### src/rtl/regs_pkg.sv
// regs_pkg: bank control encodings and request-op helpers shared by the writeback sequencer.
package regs_pkg;
   localparam logic [2:0] CTRL_FULL = 3'b000;
   localparam logic [2:0] CTRL_LOW  = 3'b001;
   localparam logic [2:0] CTRL_HIGH = 3'b010;
   localparam logic [2:0] CTRL_PC   = 3'b011;
   localparam logic [2:0] CTRL_NOP  = 3'b111;
   localparam logic [2:0] OP_SPLIT  = 3'b100;
   localparam logic [3:0] PC_REG    = 4'hF;
   localparam int ENTRY_W = 39;

   function automatic logic op_writes(input logic [2:0] op);
      return op <= OP_SPLIT;
   endfunction

   function automatic logic [3:0] op_target(input logic [2:0] op, input logic [3:0] r);
      return (op == CTRL_PC) ? PC_REG : r;
   endfunction
endpackage

### src/rtl/regs_wb_fifo.sv
// regs_wb_fifo: request FIFO of {op, reg, data} entries with an occupancy vector for hazard lookup.
module regs_wb_fifo
   import regs_pkg::*;
#(
   parameter int DEPTH = 4,
   parameter int AW    = 2
) (
   input  logic                              clk,
   input  logic                              rst,
   input  logic                              i_push,
   input  logic                              i_pop,
   input  logic [ENTRY_W-1:0]                i_din,
   output logic [ENTRY_W-1:0]                o_dout,
   output logic [AW:0]                       o_count,
   output logic [DEPTH-1:0][ENTRY_W-1:0]     o_entries,
   output logic [DEPTH-1:0]                  o_valid
);
   logic [DEPTH-1:0][ENTRY_W-1:0] r_mem;
   logic [AW-1:0]                 r_wr;
   logic [AW-1:0]                 r_rd;
   logic [AW:0]                   r_count;

   always_ff @(posedge clk) begin
      if (rst) begin
         r_wr    <= '0;
         r_rd    <= '0;
         r_count <= '0;
      end else begin
         if (i_push) r_wr <= r_wr + 1'b1;
         if (i_pop) r_rd <= r_rd + 1'b1;
         r_count <= r_count + (AW+1)'(i_push) - (AW+1)'(i_pop);
      end
   end

   always_ff @(posedge clk)
      if (i_push) r_mem[r_wr] <= i_din;

   // an entry is live when its distance from the read pointer is below the count
   always_comb begin
      o_valid = '0;
      for (int i = 0; i < DEPTH; i++)
         o_valid[i] = {1'b0, AW'(i) - r_rd} < r_count;
   end

   assign o_dout    = r_mem[r_rd];
   assign o_count   = r_count;
   assign o_entries = r_mem;
endmodule

### src/rtl/regs_writeback.sv
// regs_writeback: buffers register write requests and drains them as one bank write beat per cycle,
// splitting 32-bit immediates into low/high beats and flagging pending-write hazards.
module regs_writeback
   import regs_pkg::*;
#(
   parameter int DEPTH = 4,
   parameter int AW    = 2
) (
   input  logic        clk,
   input  logic        rst,
   input  logic        req_valid,
   output logic        req_ready,
   input  logic [2:0]  req_op,
   input  logic [3:0]  req_reg,
   input  logic [31:0] req_data,
   output logic [3:0]  wb_reg,
   output logic [31:0] wb_data,
   output logic [2:0]  wb_control,
   input  logic [3:0]  chk_reg,
   output logic        chk_busy,
   output logic        idle
);
   logic [ENTRY_W-1:0]            w_head;
   logic [AW:0]                   w_count;
   logic [DEPTH-1:0][ENTRY_W-1:0] w_entries;
   logic [DEPTH-1:0]              w_valid;
   logic                          w_push;
   logic                          w_pop;
   logic                          w_busy;
   logic [2:0]                    w_op;
   logic [3:0]                    w_reg;
   logic [31:0]                   w_data;
   logic                          r_split;
   logic [3:0]                    r_split_reg;
   logic [15:0]                   r_split_hi;

   assign req_ready = (w_count < (AW+1)'(DEPTH)) && !rst;
   assign w_push    = req_valid && req_ready;
   assign w_pop     = !r_split && (w_count != '0);
   assign {w_op, w_reg, w_data} = w_head;

   regs_wb_fifo #(.DEPTH(DEPTH), .AW(AW)) u_fifo (
      .clk       (clk),
      .rst       (rst),
      .i_push    (w_push),
      .i_pop     (w_pop),
      .i_din     ({req_op, req_reg, req_data}),
      .o_dout    (w_head),
      .o_count   (w_count),
      .o_entries (w_entries),
      .o_valid   (w_valid)
   );

   // beat selection: pending high half first, then FIFO head, else a no-write beat
   always_ff @(posedge clk) begin
      if (rst) begin
         r_split     <= 1'b0;
         r_split_reg <= '0;
         r_split_hi  <= '0;
         wb_control  <= CTRL_NOP;
         wb_reg      <= '0;
         wb_data     <= '0;
      end else if (r_split) begin
         r_split    <= 1'b0;
         wb_control <= CTRL_HIGH;
         wb_reg     <= r_split_reg;
         wb_data    <= {16'h0, r_split_hi};
      end else if (w_pop) begin
         if (w_op == OP_SPLIT) begin
            r_split     <= 1'b1;
            r_split_reg <= w_reg;
            r_split_hi  <= w_data[31:16];
            wb_control  <= CTRL_LOW;
            wb_reg      <= w_reg;
            wb_data     <= {16'h0, w_data[15:0]};
         end else if (op_writes(w_op)) begin
            wb_control <= w_op;
            wb_reg     <= op_target(w_op, w_reg);
            wb_data    <= w_data;
         end else begin
            wb_control <= CTRL_NOP;
         end
      end else begin
         wb_control <= CTRL_NOP;
      end
   end

   always_comb begin
      w_busy = (r_split && (r_split_reg == chk_reg)) ||
               ((wb_control != CTRL_NOP) && (wb_reg == chk_reg));
      for (int i = 0; i < DEPTH; i++)
         if (w_valid[i] && op_writes(w_entries[i][38:36]) &&
             (op_target(w_entries[i][38:36], w_entries[i][35:32]) == chk_reg))
            w_busy = 1'b1;
   end

   assign chk_busy = w_busy;
   assign idle     = (w_count == '0) && !r_split && (wb_control == CTRL_NOP);
endmodule

### config.mk
export PLATFORM = asap7
export DESIGN_NAME = regs_writeback
export DESIGN_NICKNAME = d
export VERILOG_FILES = /design/src/rtl/regs_pkg.sv /design/src/rtl/regs_wb_fifo.sv /design/src/rtl/regs_writeback.sv
export SDC_FILE = /design/constraint.sdc
export NUM_CORES = 1
export LEC_CHECK = 0
export BUFFER_PORTS_ARGS = -buffer_cell BUFx2_ASAP7_75t_R
export CAP_MARGIN = 15
export CORE_MARGIN = 1
export CORE_UTILIZATION = 30
export CORNER = WC
export CTS_BUF_LIST = BUFx8_ASAP7_75t_R
export DETAILED_ROUTE_END_ITERATION = 10
export RECOVER_POWER = 25
export REMOVE_ABC_BUFFERS = 1
export SLEW_MARGIN = 20
export SYNTH_ARGS = -nofsm -noshare
export SYNTH_HDL_FRONTEND = slang
export SYNTH_SLANG_ARGS = --single-unit
export TNS_END_PERCENT = 100
### constraint.sdc
# times in ps, capacitances in fF
create_clock -name clk -period 1340 [get_ports clk]
set_clock_uncertainty 15 [all_clocks]
set_input_delay 134 -clock clk [delete_from_list [all_inputs] [get_ports clk]]
set_output_delay 134 -clock clk [all_outputs]
set_load 1 [all_outputs]
After elaboration in Yosys (flattened, before gate mapping) --
Cells that the tools add are included.
Storage, ports and cells: bits in registers 223, bits of input ports 46, output and inout port bits 42, word-level logic and storage cells 108
Operators by class: $add $sub $neg 8, order comparisons 13, equality and inequality tests 14, muxes and demuxes 27, bitwise gates (word level) 2, reduce and logical (&&, ||, !) cells 29
Operator list (number):
- $bwmux W156 | 1
- $bmux W39 S2 | 1
- $demux W39 S2 | 1
- $mux W39 | 2
- $mux W32 | 2
- $mux W4 | 9
- $mux W16 | 2
- $eq A4 B4 Y1 | 6
- $logic_and A1 B1 Y1 | 16
- $eq A3 B2 Y1 const B | 5
- $le A3 B3 Y1 const B | 5
- $lt A2 B3 Y1 | 4
- $mux W3 | 4
- $eq A3 B3 Y1 const B | 2
- $lt A2 B3 Y1 const B | 2
- $reduce_bool A3 Y1 | 2
- $mux W1 | 5
- $add A2 B1 Y2 const B | 2
- $reduce_and A2 Y1 | 2
- $reduce_bool A2 Y1 | 2
- $sub A1 B2 Y2 const A | 2
- $sub A2 B2 Y2 const A | 2
- $add A3 B1 Y3 | 1
- $logic_not A3 Y1 | 1
- 10 further kinds | 12

Logic depth before layout (Yosys ltp) --
Gate-level depths: netlist of the first run.
depth in word-level cells 8, gate-level depth with buffers 10, depth with buffers taken out 7

Cells and area by module --
From an unflattened synthesis of the first run, not the netlist that was laid out.
Unflattened totals: cell total of the unflattened synthesis 1313, area, all modules 161.153 um^2
Modules (own cells, without submodules):
- regs_wb_fifo | times used 1, cells an instance 942, area an instance 113.651 um^2, seq. area each 47.531 um^2
- regs_writeback | times used 1, cells an instance 371, area an instance 47.502 um^2, seq. area each 17.496 um^2

Worst setup path before layout of the first run --
OpenSTA, ideal clock, no wires.
path type register -> output, start reg u_fifo.r_rd[0], end out chk_busy, arrival 407.3 ps, data required time 1191.0 ps, setup slack 783.7 ps, stages on the path, launching flop included 10, path buffers 3, cell sequence DFFHQNx1 > BUFx6f > BUFx6f > BUFx2 > NAND2x1 > OA21x2 > OAI21x1 > AND4x1 > OA21x2 > OR5x1
Between the ends: cells in the longest elaborated chain, start to end 8, elaborated cells on any way between the ends 20, classes of those cells 4 x add/sub; 4 x order compare; 4 x mux; 8 x reduce/logical
RTL lines:
- from (decl) | RTL line regs_wb_fifo.sv:20 | logic [AW-1:0] r_rd;
- from (signal assigned) | RTL line regs_wb_fifo.sv:30 | if (i_pop) r_rd <= r_rd + 1'b1;
- $sub A1 B2 Y2 | RTL line regs_wb_fifo.sv:42 | o_valid[i] = {1'b0, AW'(i) - r_rd} < r_count;
- $lt A2 B3 Y1 | RTL line regs_wb_fifo.sv:42
- $logic_and A1 B1 Y1 (2 in series) | RTL line regs_writeback.sv:92 | if (w_valid[i] && op_writes(w_entries[i][38:36]) &&
- $mux W1 (3 in series) | RTL line regs_writeback.sv:92
- $mux W1 (*) | RTL line regs_writeback.sv:92
- to (decl) | RTL line regs_writeback.sv:20 | output logic chk_busy,
Mark *: on every way between the ends. The rest lies on a longest branch, timed or not.

Worst setup path after layout of the first run --
start reg u_fifo.r_rd[1], end out chk_busy
The elaborated chain is that of the path after synthesis.

==> results.py, run 1 <==
metrics = {
    "worst_setup_path": {
        "timing.rr.end": "wb_data[1]$_SDFFE_PP0P_",
        "start_kind": "register",
        "required_ps": 1191,
        "r2r_cells": 7,
        "critPathMaxFanout": 28,
        "end_kind": "primary output",
        "crit_type": "reg2out",
        "r2r_start": "u_fifo.r_rd[1]$_SDFFE_PP0P_",
        "crit_path_end": "chk_busy",
        "r2r_setup_slack_ps": 468,
        "critPathArrivalTime_ps": 785,
        "critPathLaunch": "u_fifo.r_rd[1]$_SDFFE_PP0P_",
    },
    "layout": {
        "nets": 1278,
        "multiInputGateArea_um2": 76.8,
        "n_antenna_cell": 0,
        "areaGrowthSynthToFinish_pct": 7.71,
        "register_area_um2": 65.1,
        "fillCellCount": 2347,
        "drive_gt1_share_pct": 31.0,
        "largest_reg_flops": 156,
        "instances_no_fill": 1413,
    },
    "status": {
        "outcome": "finished, violations left",
        "violations": "max-slew violations",
    },
    "route": {
        "routed_via_density": 7.08,
        "ant_nets": 0,
        "drc": 0,
        "drtIter0Drc": 225,
        "dr.pass1.iters": 4,
        "drt-wirelength-per-cell_um": 2.30,
        "wirelength_um": 3250,
        "vias": 10011,
    },
    "sta": {
        "drv_slew": 213,
        "timing.max_slew.rel_slack_pct": -81.4,
        "setup_tns_ps": 0,
        "rsz0062_at_grt": "no",
        "setup_violations": 0,
        "finalCritPeriodShare_pct": 69.7,
        "fin_crit_ps": 934,
        "hold_violations": 0,
        "max_slew.worst_pin.slew_ps": 580,
        "hold_ws_ps": 36.5,
        "fmax_mhz": 1070,
    },
    "clock_tree": {
        "htreeDepth": 1,
        "numCtsBuffers": 27,
        "clk_latency_ps": 121,
        "cts_resized": 0,
        "cts_root_buf": "BUFx8",
        "tritoncts": "built",
        "hold_buffers": 0,
        "clkSinkCount": 223,
        "cts_setup_buffers": 0,
        "clk_pin_slew_ps": 23,
        "clockBufferDepth": 3,
    },
    "global_routing": {
        "grt_max_degree": 80,
        "busiest_layer": "M2",
        "grt_pass1_vias": 9108,
        "grtUsagem4_pct": 1.91,
        "grtUsagem3_pct": 11.8,
        "grt_use_total_pct": 6.36,
        "grt_pass1_wl_um": 5000,
        "grtUsagem2_pct": 15.5,
        "overflow": 0,
    },
    "die": {
        "start_util_pct": 30.4,
        "die-area_um2": 608,
        "rows": 83,
        "core_area_um2": 507,
        "fp.dieH_um": 24.7,
        "die_w_um": 24.7,
        "ioPinCount": 88,
    },
    "placement": {
        "gp_congestion": 0.554,
        "port_buffers": 87,
        "hpwl_um": 2250,
        "dp_cells": 1366,
    },
    "run": {
        "maxCapViolations": 0,
    },
    "synth": {
        "syn_inst": 1204,
        "ys_seq_area_share_pct": 42.2,
        "netlist_top_cells_count": "AO21x1 (230), DFFHQNx1 (223), NOR2x1 (177)",
        "synth_area_um2": 154,
        "async_reset_ff_share_pct": 0,
        "synth_top_cell_by_area": "DFFHQNx1",
        "avgSynthCellArea_um2": 0.128,
        "synth_top_area_share_pct": 42.2,
        "yosysMostFrequentCell": "AO21x1",
        "synthDistinctLibCells": 32,
        "yosys_warnings": 1,
        "synthTopCellsByArea": "DFFHQNx1 (42%), AO21x1 (13%), NOR2x1 (10%), BUFx2 (4.7%), AND2x2 (4.1%)",
        "synth-seq-cells": 223,
        "synth_ff_type": "DFFHQNx1",
    },
    "power": {
        "p_leak_nw": 1900,
        "ir_drop_uv": 1230,
        "p_per_area_nw_per_um2": 4780,
    },
    "min_path": {
        "hold_class": "in2reg",
    },
}
cells by family after synthesis:
family	Yosys count	synth area share, %
buffers and inverters	197	7.92
and+or+nand+nor	383	22.1
adders and majority gates	4	0.388
DFF	223	42.2
AOI/OAI and AO/OA	379	25.5
xor gates and xnor gates	18	1.87
stage by stage:
step | utilization [%] | power, mW | cell area, µm² | setup slack [ps]
after global routing | 32.7 | 0.825 | 166 | 369
after CTS | 32.7 | 0.795 | 166 | 412
after global placement | 31.2 | 0.667 | 158 | 506
after floorplan | - | 0.615 | 146 | 336
after detailed placement | 31.3 | 0.670 | 159 | 496
final | 32.7 | 0.793 | 166 | 406
where the power goes:
| group | internal (mW) | switching [mW] |
|---|---|---|
| Sequential | 0.270 | 0.0492 |
| Combinational | 0.192 | 0.153 |
| Clock | 0.0722 | 0.0541 |
| Total | 0.535 | 0.256 |
critical path, stage by stage, from the launching register on:
cell and delay, ps:
DFFHQNx2 164, INVx1 190, OR2x2 86, OA21x2 34, OAI21x1 14, OA211x2 62, OR5x1 71, BUFx2 34
final cells by class:
class / count / area share [%]
clock buffer: 36 / 3.80
clock inverter: 9 / 0.316
inverter: 89 / 2.37
multi-input combinational: 784 / 46.3
sequential: 223 / 39.2
tap: 166 / 2.92
timing repair buffer: 106 / 5.05
worst min-delay path by stage:
stage / from / slack [ps] / endpoint / cells past startpoint
after global routing: req_data[23] / 27 / u_fifo.o_entries[101]$_DFFE_PP_ / 2
after detailed placement: wb_data[21]$_SDFFE_PP0P_ / 87 / wb_data[21]$_SDFFE_PP0P_ / 3
after floorplan: u_fifo.o_entries[0]$_DFFE_PP_ / 88 / u_fifo.o_entries[0]$_DFFE_PP_ / 2
final: req_data[23] / 36 / u_fifo.o_entries[101]$_DFFE_PP_ / 2
after CTS: req_data[9] / 30 / u_fifo.o_entries[48]$_DFFE_PP_ / 2
after global placement: wb_data[21]$_SDFFE_PP0P_ / 87 / wb_data[21]$_SDFFE_PP0P_ / 3
per-layer routing:
metal,vias to the layer above,routed length (µm)
M1,4037,-
M2,5455,1410
M3,419,1430
M4,100,247
M5,0,154
M6,0,0
M7,-,0
placed cells by master (no fill, tap or decap), types with 2 or more instances in the layout:
master	count
BUFx12	2
AOI221x1	13
NOR2x1	177
OA21x2	45
AO32x1	3
OR4x1	2
OA211x2	40
AOI211x1	7
OR2x2	42
AND2x2	73
OA222x2	14
XOR2x2	10
AOI21x1	21
BUFx8	36
DFFHQNx1	220
NAND2x1	57
AO21x1	229
OAI21x1	5
AND5x1	2
BUFx2	101
MAJx2	3
AND4x1	9
INVx1	94
XNOR2x2	8
OR3x1	8
AND3x1	10
DFFHQNx2	2
(Power assumes the default switching activity.)
==> run 2, diff against run 1 <==
clock period = 842 ps   (was 1340 ps; I/O delays follow)
==> run 2 against run 1 <==
  * The flow still finishes with violations (max-slew violations)
  * Final cell count up 3.3%
  * Sequential cell count unchanged
  * Sequential share of layout area down 0.67 points
  * Global-route usage up 0.11 points
  * Critical path type unchanged
  * Largest cell class unchanged
==> results.py, run 2 (synthesis results as in run 1) <==
metrics = {
    "sta": {
        "finalWorstSetupSlack_ps": 72.3,
        "hold_ws_ps": 7.39,
        "finalCritPeriodShare_pct": 91.4,
        "rsz0062_at_grt": "no",
        "setup_tns_ps": 0,
        "setup_violations": 0,
        "fmax_mhz": 1300,
        "max_slew.worst_pin.slew_ps": 377,
        "fin_crit_ps": 770,
        "hold_violations": 0,
        "drv_slew": 96,
        "timing.max_slew.rel_slack_pct": -17.8,
    },
    "run": {
        "maxCapViolations": 0,
    },
    "clock_tree": {
        "clk_pin_slew_ps": 23,
        "tritoncts": "built",
        "cts_root_buf": "BUFx8",
        "numCtsBuffers": 27,
        "clk_latency_ps": 120,
        "clkSinkCount": 223,
        "cts_resized": 0,
        "htreeDepth": 1,
        "clockBufferDepth": 3,
    },
    "power": {
        "p_per_area_nw_per_um2": 7480,
        "ir_drop_uv": 2010,
        "p_leak_nw": 1930,
        "swShare_pct": 32.4,
        "p_int_uw": 851,
        "combPwrFrac_pct": 43.5,
        "total_power_mw": 1.26,
        "p_seq_share_pct": 40.5,
        "p_sw_uw": 409,
        "clkPwrFrac_pct": 16.0,
    },
    "worst_setup_path": {
        "slowest_stage": "DFFHQNx2",
        "start_kind": "register",
        "cp_common_cell": "BUFx2",
        "end_kind": "primary output",
        "critPathBufInv": 3,
        "critPathMaxFanout": 23,
        "path_cells": "INVx2 > BUFx2 > OR2x2 > OA21x2 > OAI21x1 > OA211x2 > OR5x1 > BUFx2",
        "required_ps": 743,
        "critPathArrivalTime_ps": 670,
        "slowest_delay_ps": 140,
        "crit_family": "buffers and inverters",
        "crit_type": "reg2out",
    },
    "route": {
        "drt-wirelength-per-cell_um": 2.26,
        "ant_nets": 0,
        "routed_via_density": 6.98,
        "drc": 0,
        "wirelength_um": 3300,
        "dr.pass1.iters": 4,
        "vias": 10182,
        "drtIter0Drc": 260,
    },
    "layout": {
        "register_area_um2": 65.1,
        "final_util_pct": 33.3,
        "multiInputGateArea_um2": 76.8,
        "instances_no_fill": 1459,
        "final_common_cell": "AO21x1",
        "nets": 1320,
        "n_antenna_cell": 0,
        "fillCellCount": 2429,
        "design_area_um2": 169,
        "largest_reg_flops": 156,
        "final_cell_mix": "AO21x1 (229), DFFHQNx1 (220), NOR2x1 (177)",
        "drive_gt1_share_pct": 33.6,
        "areaGrowthSynthToFinish_pct": 9.59,
    },
    "die": {
        "die-area_um2": 608,
        "fp.dieH_um": 24.7,
        "die_w_um": 24.7,
        "core_area_um2": 507,
        "rows": 83,
        "ioPinCount": 88,
        "start_util_pct": 30.4,
    },
    "global_routing": {
        "grt_use_total_pct": 6.47,
        "overflow": 0,
        "grt_max_degree": 80,
        "grt_pass1_vias": 9379,
        "grt_pass1_wl_um": 5100,
    },
    "placement": {
        "hpwl_um": 2260,
        "port_buffers": 87,
        "gp_congestion": 0.554,
        "place_ws_ps": 191,
        "dp_cells": 1369,
        "dpl-instance-area_um2": 159,
    },
    "status": {
        "violations": "max-slew violations",
        "outcome": "finished, violations left",
    },
    "min_path": {
        "hold_class": "in2reg",
    },
}
==> run 2: changes by cell type in the layout (fill, tap and decap cells not counted), moves of 2 or more <==
cell / previous run / this run
BUFx2: 101 / 141
INVx2: 1 / 7
BUFx6f: 0 / 3
BUFx12: 2 / 0
BUFx5: 0 / 2
==> run 2: worst reg2reg max path, stage delays in order (launching register included) <==
cell,delay [ps]
DFFHQNx3,176
OA211x2,94
OR4x1,84
AO21x2,79
BUFx6f,54
BUFx6f,44
AOI221x1,28
OA21x2,42
==> run 2: timing repair <==
action                                 4_1_cts  5_1_grt
endpoints found under the hold margin      156        0
hold buffers                                39        0
setup buffers                                0        0
==> run 2: per-layer routing <==
metal / wire length (µm) / vias to the layer above / share of wire, % / GRT usage [%]
M1: - / 4125 / - / -
M2: 1470 / 5584 / 44 / 16.2
M3: 1510 / 382 / 46 / 12.4
M4: 207 / 91 / 6.3 / 1.60
M5: 107 / 0 / 3.2 / 1.40
M6: 0 / 0 / 0 / 0
M7: 0 / - / 0 / 0
==> run 2: path summary, 6_finish.rpt <==
check	cells past startpoint	endpoint	slack [ps]	startpoint
worst min register to register	3	wb_data[21]$_SDFFE_PP0P_	88	wb_data[21]$_SDFFE_PP0P_
worst min-delay path	2	wb_reg[0]$_SDFFE_PP0P_	7	rst
worst max register to register	7	wb_data[11]$_SDFFE_PP0P_	206	u_fifo.r_rd[0]$_SDFFE_PP0P_
worst max-delay path	8	chk_busy	72	u_fifo.r_rd[1]$_SDFFE_PP0P_
==> run 2: power by group through the flow <==
| stage | registers (mW) | clock network, mW | logic (mW) |
|---|---|---|---|
| 2_1_floorplan | 0.514 | 0 | 0.464 |
| 5_1_grt | 0.518 | 0.215 | 0.582 |
| 3_5_place_dp | 0.520 | 0 | 0.544 |
| 4_1_cts | 0.512 | 0.206 | 0.549 |
| 3_3_place_gp | 0.520 | 0 | 0.542 |
| 6_report | 0.511 | 0.202 | 0.549 |
==> run 2: layout make-up <==
type	instances	share of cell area, %
multi-input combinational	784	45.5
sequential	223	38.6
timing repair buffer	148	6.59
clock buffer	36	3.73
tap	166	2.87
inverter	89	2.33
clock inverter	13	0.406
==> run 3, diff against run 2 <==
clock period = 740 ps   (was 842 ps; I/O delays follow)
==> run 3 against run 2 <==
  * The flow still finishes with violations (max-slew violations)
  * Non-clock buffer count up 38
  * Register-to-register slack worse by 98 ps
  * Count of clock-buffer cells in the layout up 3
  * Total power up 15%
  * Highest routed layer unchanged
==> results.py, run 3 (synthesis results as in run 1) <==
metrics = {
    "layout": {
        "fillCellCount": 2414,
        "final_util_pct": 34.0,
        "drive_gt1_share_pct": 35.4,
        "final_common_cell": "AO21x1",
        "multiInputGateArea_um2": 76.8,
        "nets": 1359,
        "instances_no_fill": 1500,
        "areaGrowthSynthToFinish_pct": 11.9,
        "final_cell_mix": "AO21x1 (229), DFFHQNx1 (220), BUFx2 (179)",
        "register_area_um2": 65.1,
        "n_antenna_cell": 0,
        "largest_reg_flops": 156,
    },
    "clock_tree": {
        "cts_setup_buffers": 0,
        "clkSinkCount": 223,
        "clk_latency_ps": 122,
        "tritoncts": "built",
        "htreeDepth": 1,
        "cts_root_buf": "BUFx8",
        "numCtsBuffers": 28,
        "clockBufferDepth": 3,
        "clk_pin_slew_ps": 22,
    },
    "route": {
        "maxUsedRoutingLayer": "M5",
        "drc": 0,
        "ant_nets": 0,
        "routed_via_density": 6.81,
        "dr_wl_m4_um": 227,
        "dr.pass1.iters": 4,
        "wirelength_um": 3250,
        "wl_m3_um": 1500,
        "vias": 10216,
        "drtIter0Drc": 169,
        "wl_m2_um": 1420,
        "drt-wirelength-per-cell_um": 2.16,
    },
    "power": {
        "p_sw_uw": 465,
        "p_per_area_nw_per_um2": 8390,
        "ir_drop_uv": 2390,
        "swShare_pct": 32.2,
        "combPwrFrac_pct": 43.0,
        "p_seq_share_pct": 40.2,
        "p_leak_nw": 1980,
        "p_int_uw": 979,
        "clkPwrFrac_pct": 16.8,
    },
    "global_routing": {
        "grt_max_degree": 51,
        "grt_pass1_wl_um": 5040,
        "grt_pass1_vias": 9483,
        "overflow": 0,
        "grt_use_total_pct": 6.38,
    },
    "worst_setup_path": {
        "critPathLaunch": "u_fifo.r_rd[0]$_SDFFE_PP0P_",
        "crit_path_end": "chk_busy",
        "r2r_cells": 6,
        "end_kind": "primary output",
        "crit_type": "reg2out",
        "critPathMaxFanout": 30,
        "required_ps": 651,
        "r2r_setup_slack_ps": 108,
        "start_kind": "register",
        "r2r_start": "u_fifo.r_rd[0]$_SDFFE_PP0P_",
        "critPathArrivalTime_ps": 599,
        "timing.rr.end": "wb_data[17]$_SDFFE_PP0P_",
    },
    "sta": {
        "rsz0062_at_grt": "no",
        "max_slew.worst_pin.slew_ps": 382,
        "fmax_mhz": 1450,
        "drv_slew": 96,
        "setup_violations": 0,
        "timing.max_slew.rel_slack_pct": -19.3,
        "finalCritPeriodShare_pct": 93.0,
        "finalWorstSetupSlack_ps": 51.6,
        "hold_violations": 0,
        "fin_crit_ps": 688,
    },
    "placement": {
        "place_ws_ps": 123,
        "port_buffers": 87,
        "gp_congestion": 0.541,
        "dp_cells": 1372,
        "hpwl_um": 2270,
    },
    "status": {
        "outcome": "finished, violations left",
        "violations": "max-slew violations",
    },
    "die": {
        "die_w_um": 24.7,
        "fp.dieH_um": 24.7,
        "rows": 83,
        "core_area_um2": 507,
        "die-area_um2": 608,
        "start_util_pct": 30.4,
        "ioPinCount": 88,
    },
    "run": {
        "maxCapViolations": 0,
    },
    "min_path": {
        "hold_class": "in2reg",
    },
}
[run 3: power by group through the flow]
stage               Clock, mW  Combinational, mW  Sequential [mW]
global route            0.257              0.660            0.589
finish                  0.243              0.622            0.581
detailed placement          0              0.619            0.591
floorplan                   0              0.528            0.585
global placement            0              0.617            0.591
CTS                     0.247              0.627            0.581
[run 3: worst min path at each step]
stage                             start                         endpoint  depth (start not counted)
2_1_floorplan                       rst           wb_reg[0]$_SDFFE_PP0P_                          1
3_3_place_gp   wb_data[21]$_SDFFE_PP0P_         wb_data[21]$_SDFFE_PP0P_                          3
3_5_place_dp   wb_data[29]$_SDFFE_PP0P_         wb_data[29]$_SDFFE_PP0P_                          3
4_1_cts                    req_data[30]   u_fifo.o_entries[69]$_DFFE_PP_                          3
5_1_grt                    req_data[17]  u_fifo.o_entries[134]$_DFFE_PP_                          3
6_report                   req_data[21]   u_fifo.o_entries[99]$_DFFE_PP_                          3
[run 3: critical path: stages, from the launching register on]
cell,delay [ps]
DFFHQNx3,161
OR2x2,69
OA211x2,41
INVx1,12
OA211x2,53
AND4x1,27
OR5x1,75
BUFx2,35
[run 3: area by class of cell]
| type | instances | share of cell area [%] |
|---|---|---|
| multi-input cells | 784 | 44.6 |
| flip-flops and latches | 223 | 37.8 |
| repair buffers | 186 | 8.03 |
| well taps | 166 | 2.81 |
| inverters | 89 | 2.29 |
| clock buffers | 39 | 3.96 |
| clock inverters | 13 | 0.533 |
[run 3: metrics by stage]
stage / cell area, µm² / hold slack (ps) / power, mW / TNS (ps)
global placement: 159 / 86.9 / 1.21 / 0
CTS: 171 / 0.181 / 1.46 / 0
finish: 172 / 4.77 / 1.45 / 0
floorplan: 146 / 52.0 / 1.11 / -39656
detailed placement: 159 / 87.6 / 1.21 / 0
global route: 172 / 0.151 / 1.51 / 0
[run 3: layer usage]
metal / up-vias / global-route usage, %
M4: 93 / 1.93
M6: 0 / 0
M1: 4205 / -
M3: 416 / 12.3
M7: - / 0
M2: 5502 / 15.4
M5: 0 / 1.42
[run 3: repair_timing]
| item | in CTS | in global routing |
|---|---|---|
| resized for setup | 0 | 0 |
| endpoints found under the setup margin | 0 | 0 |
| hold buffers | 62 | 14 |
| endpoints found under the hold margin | 160 | 29 |
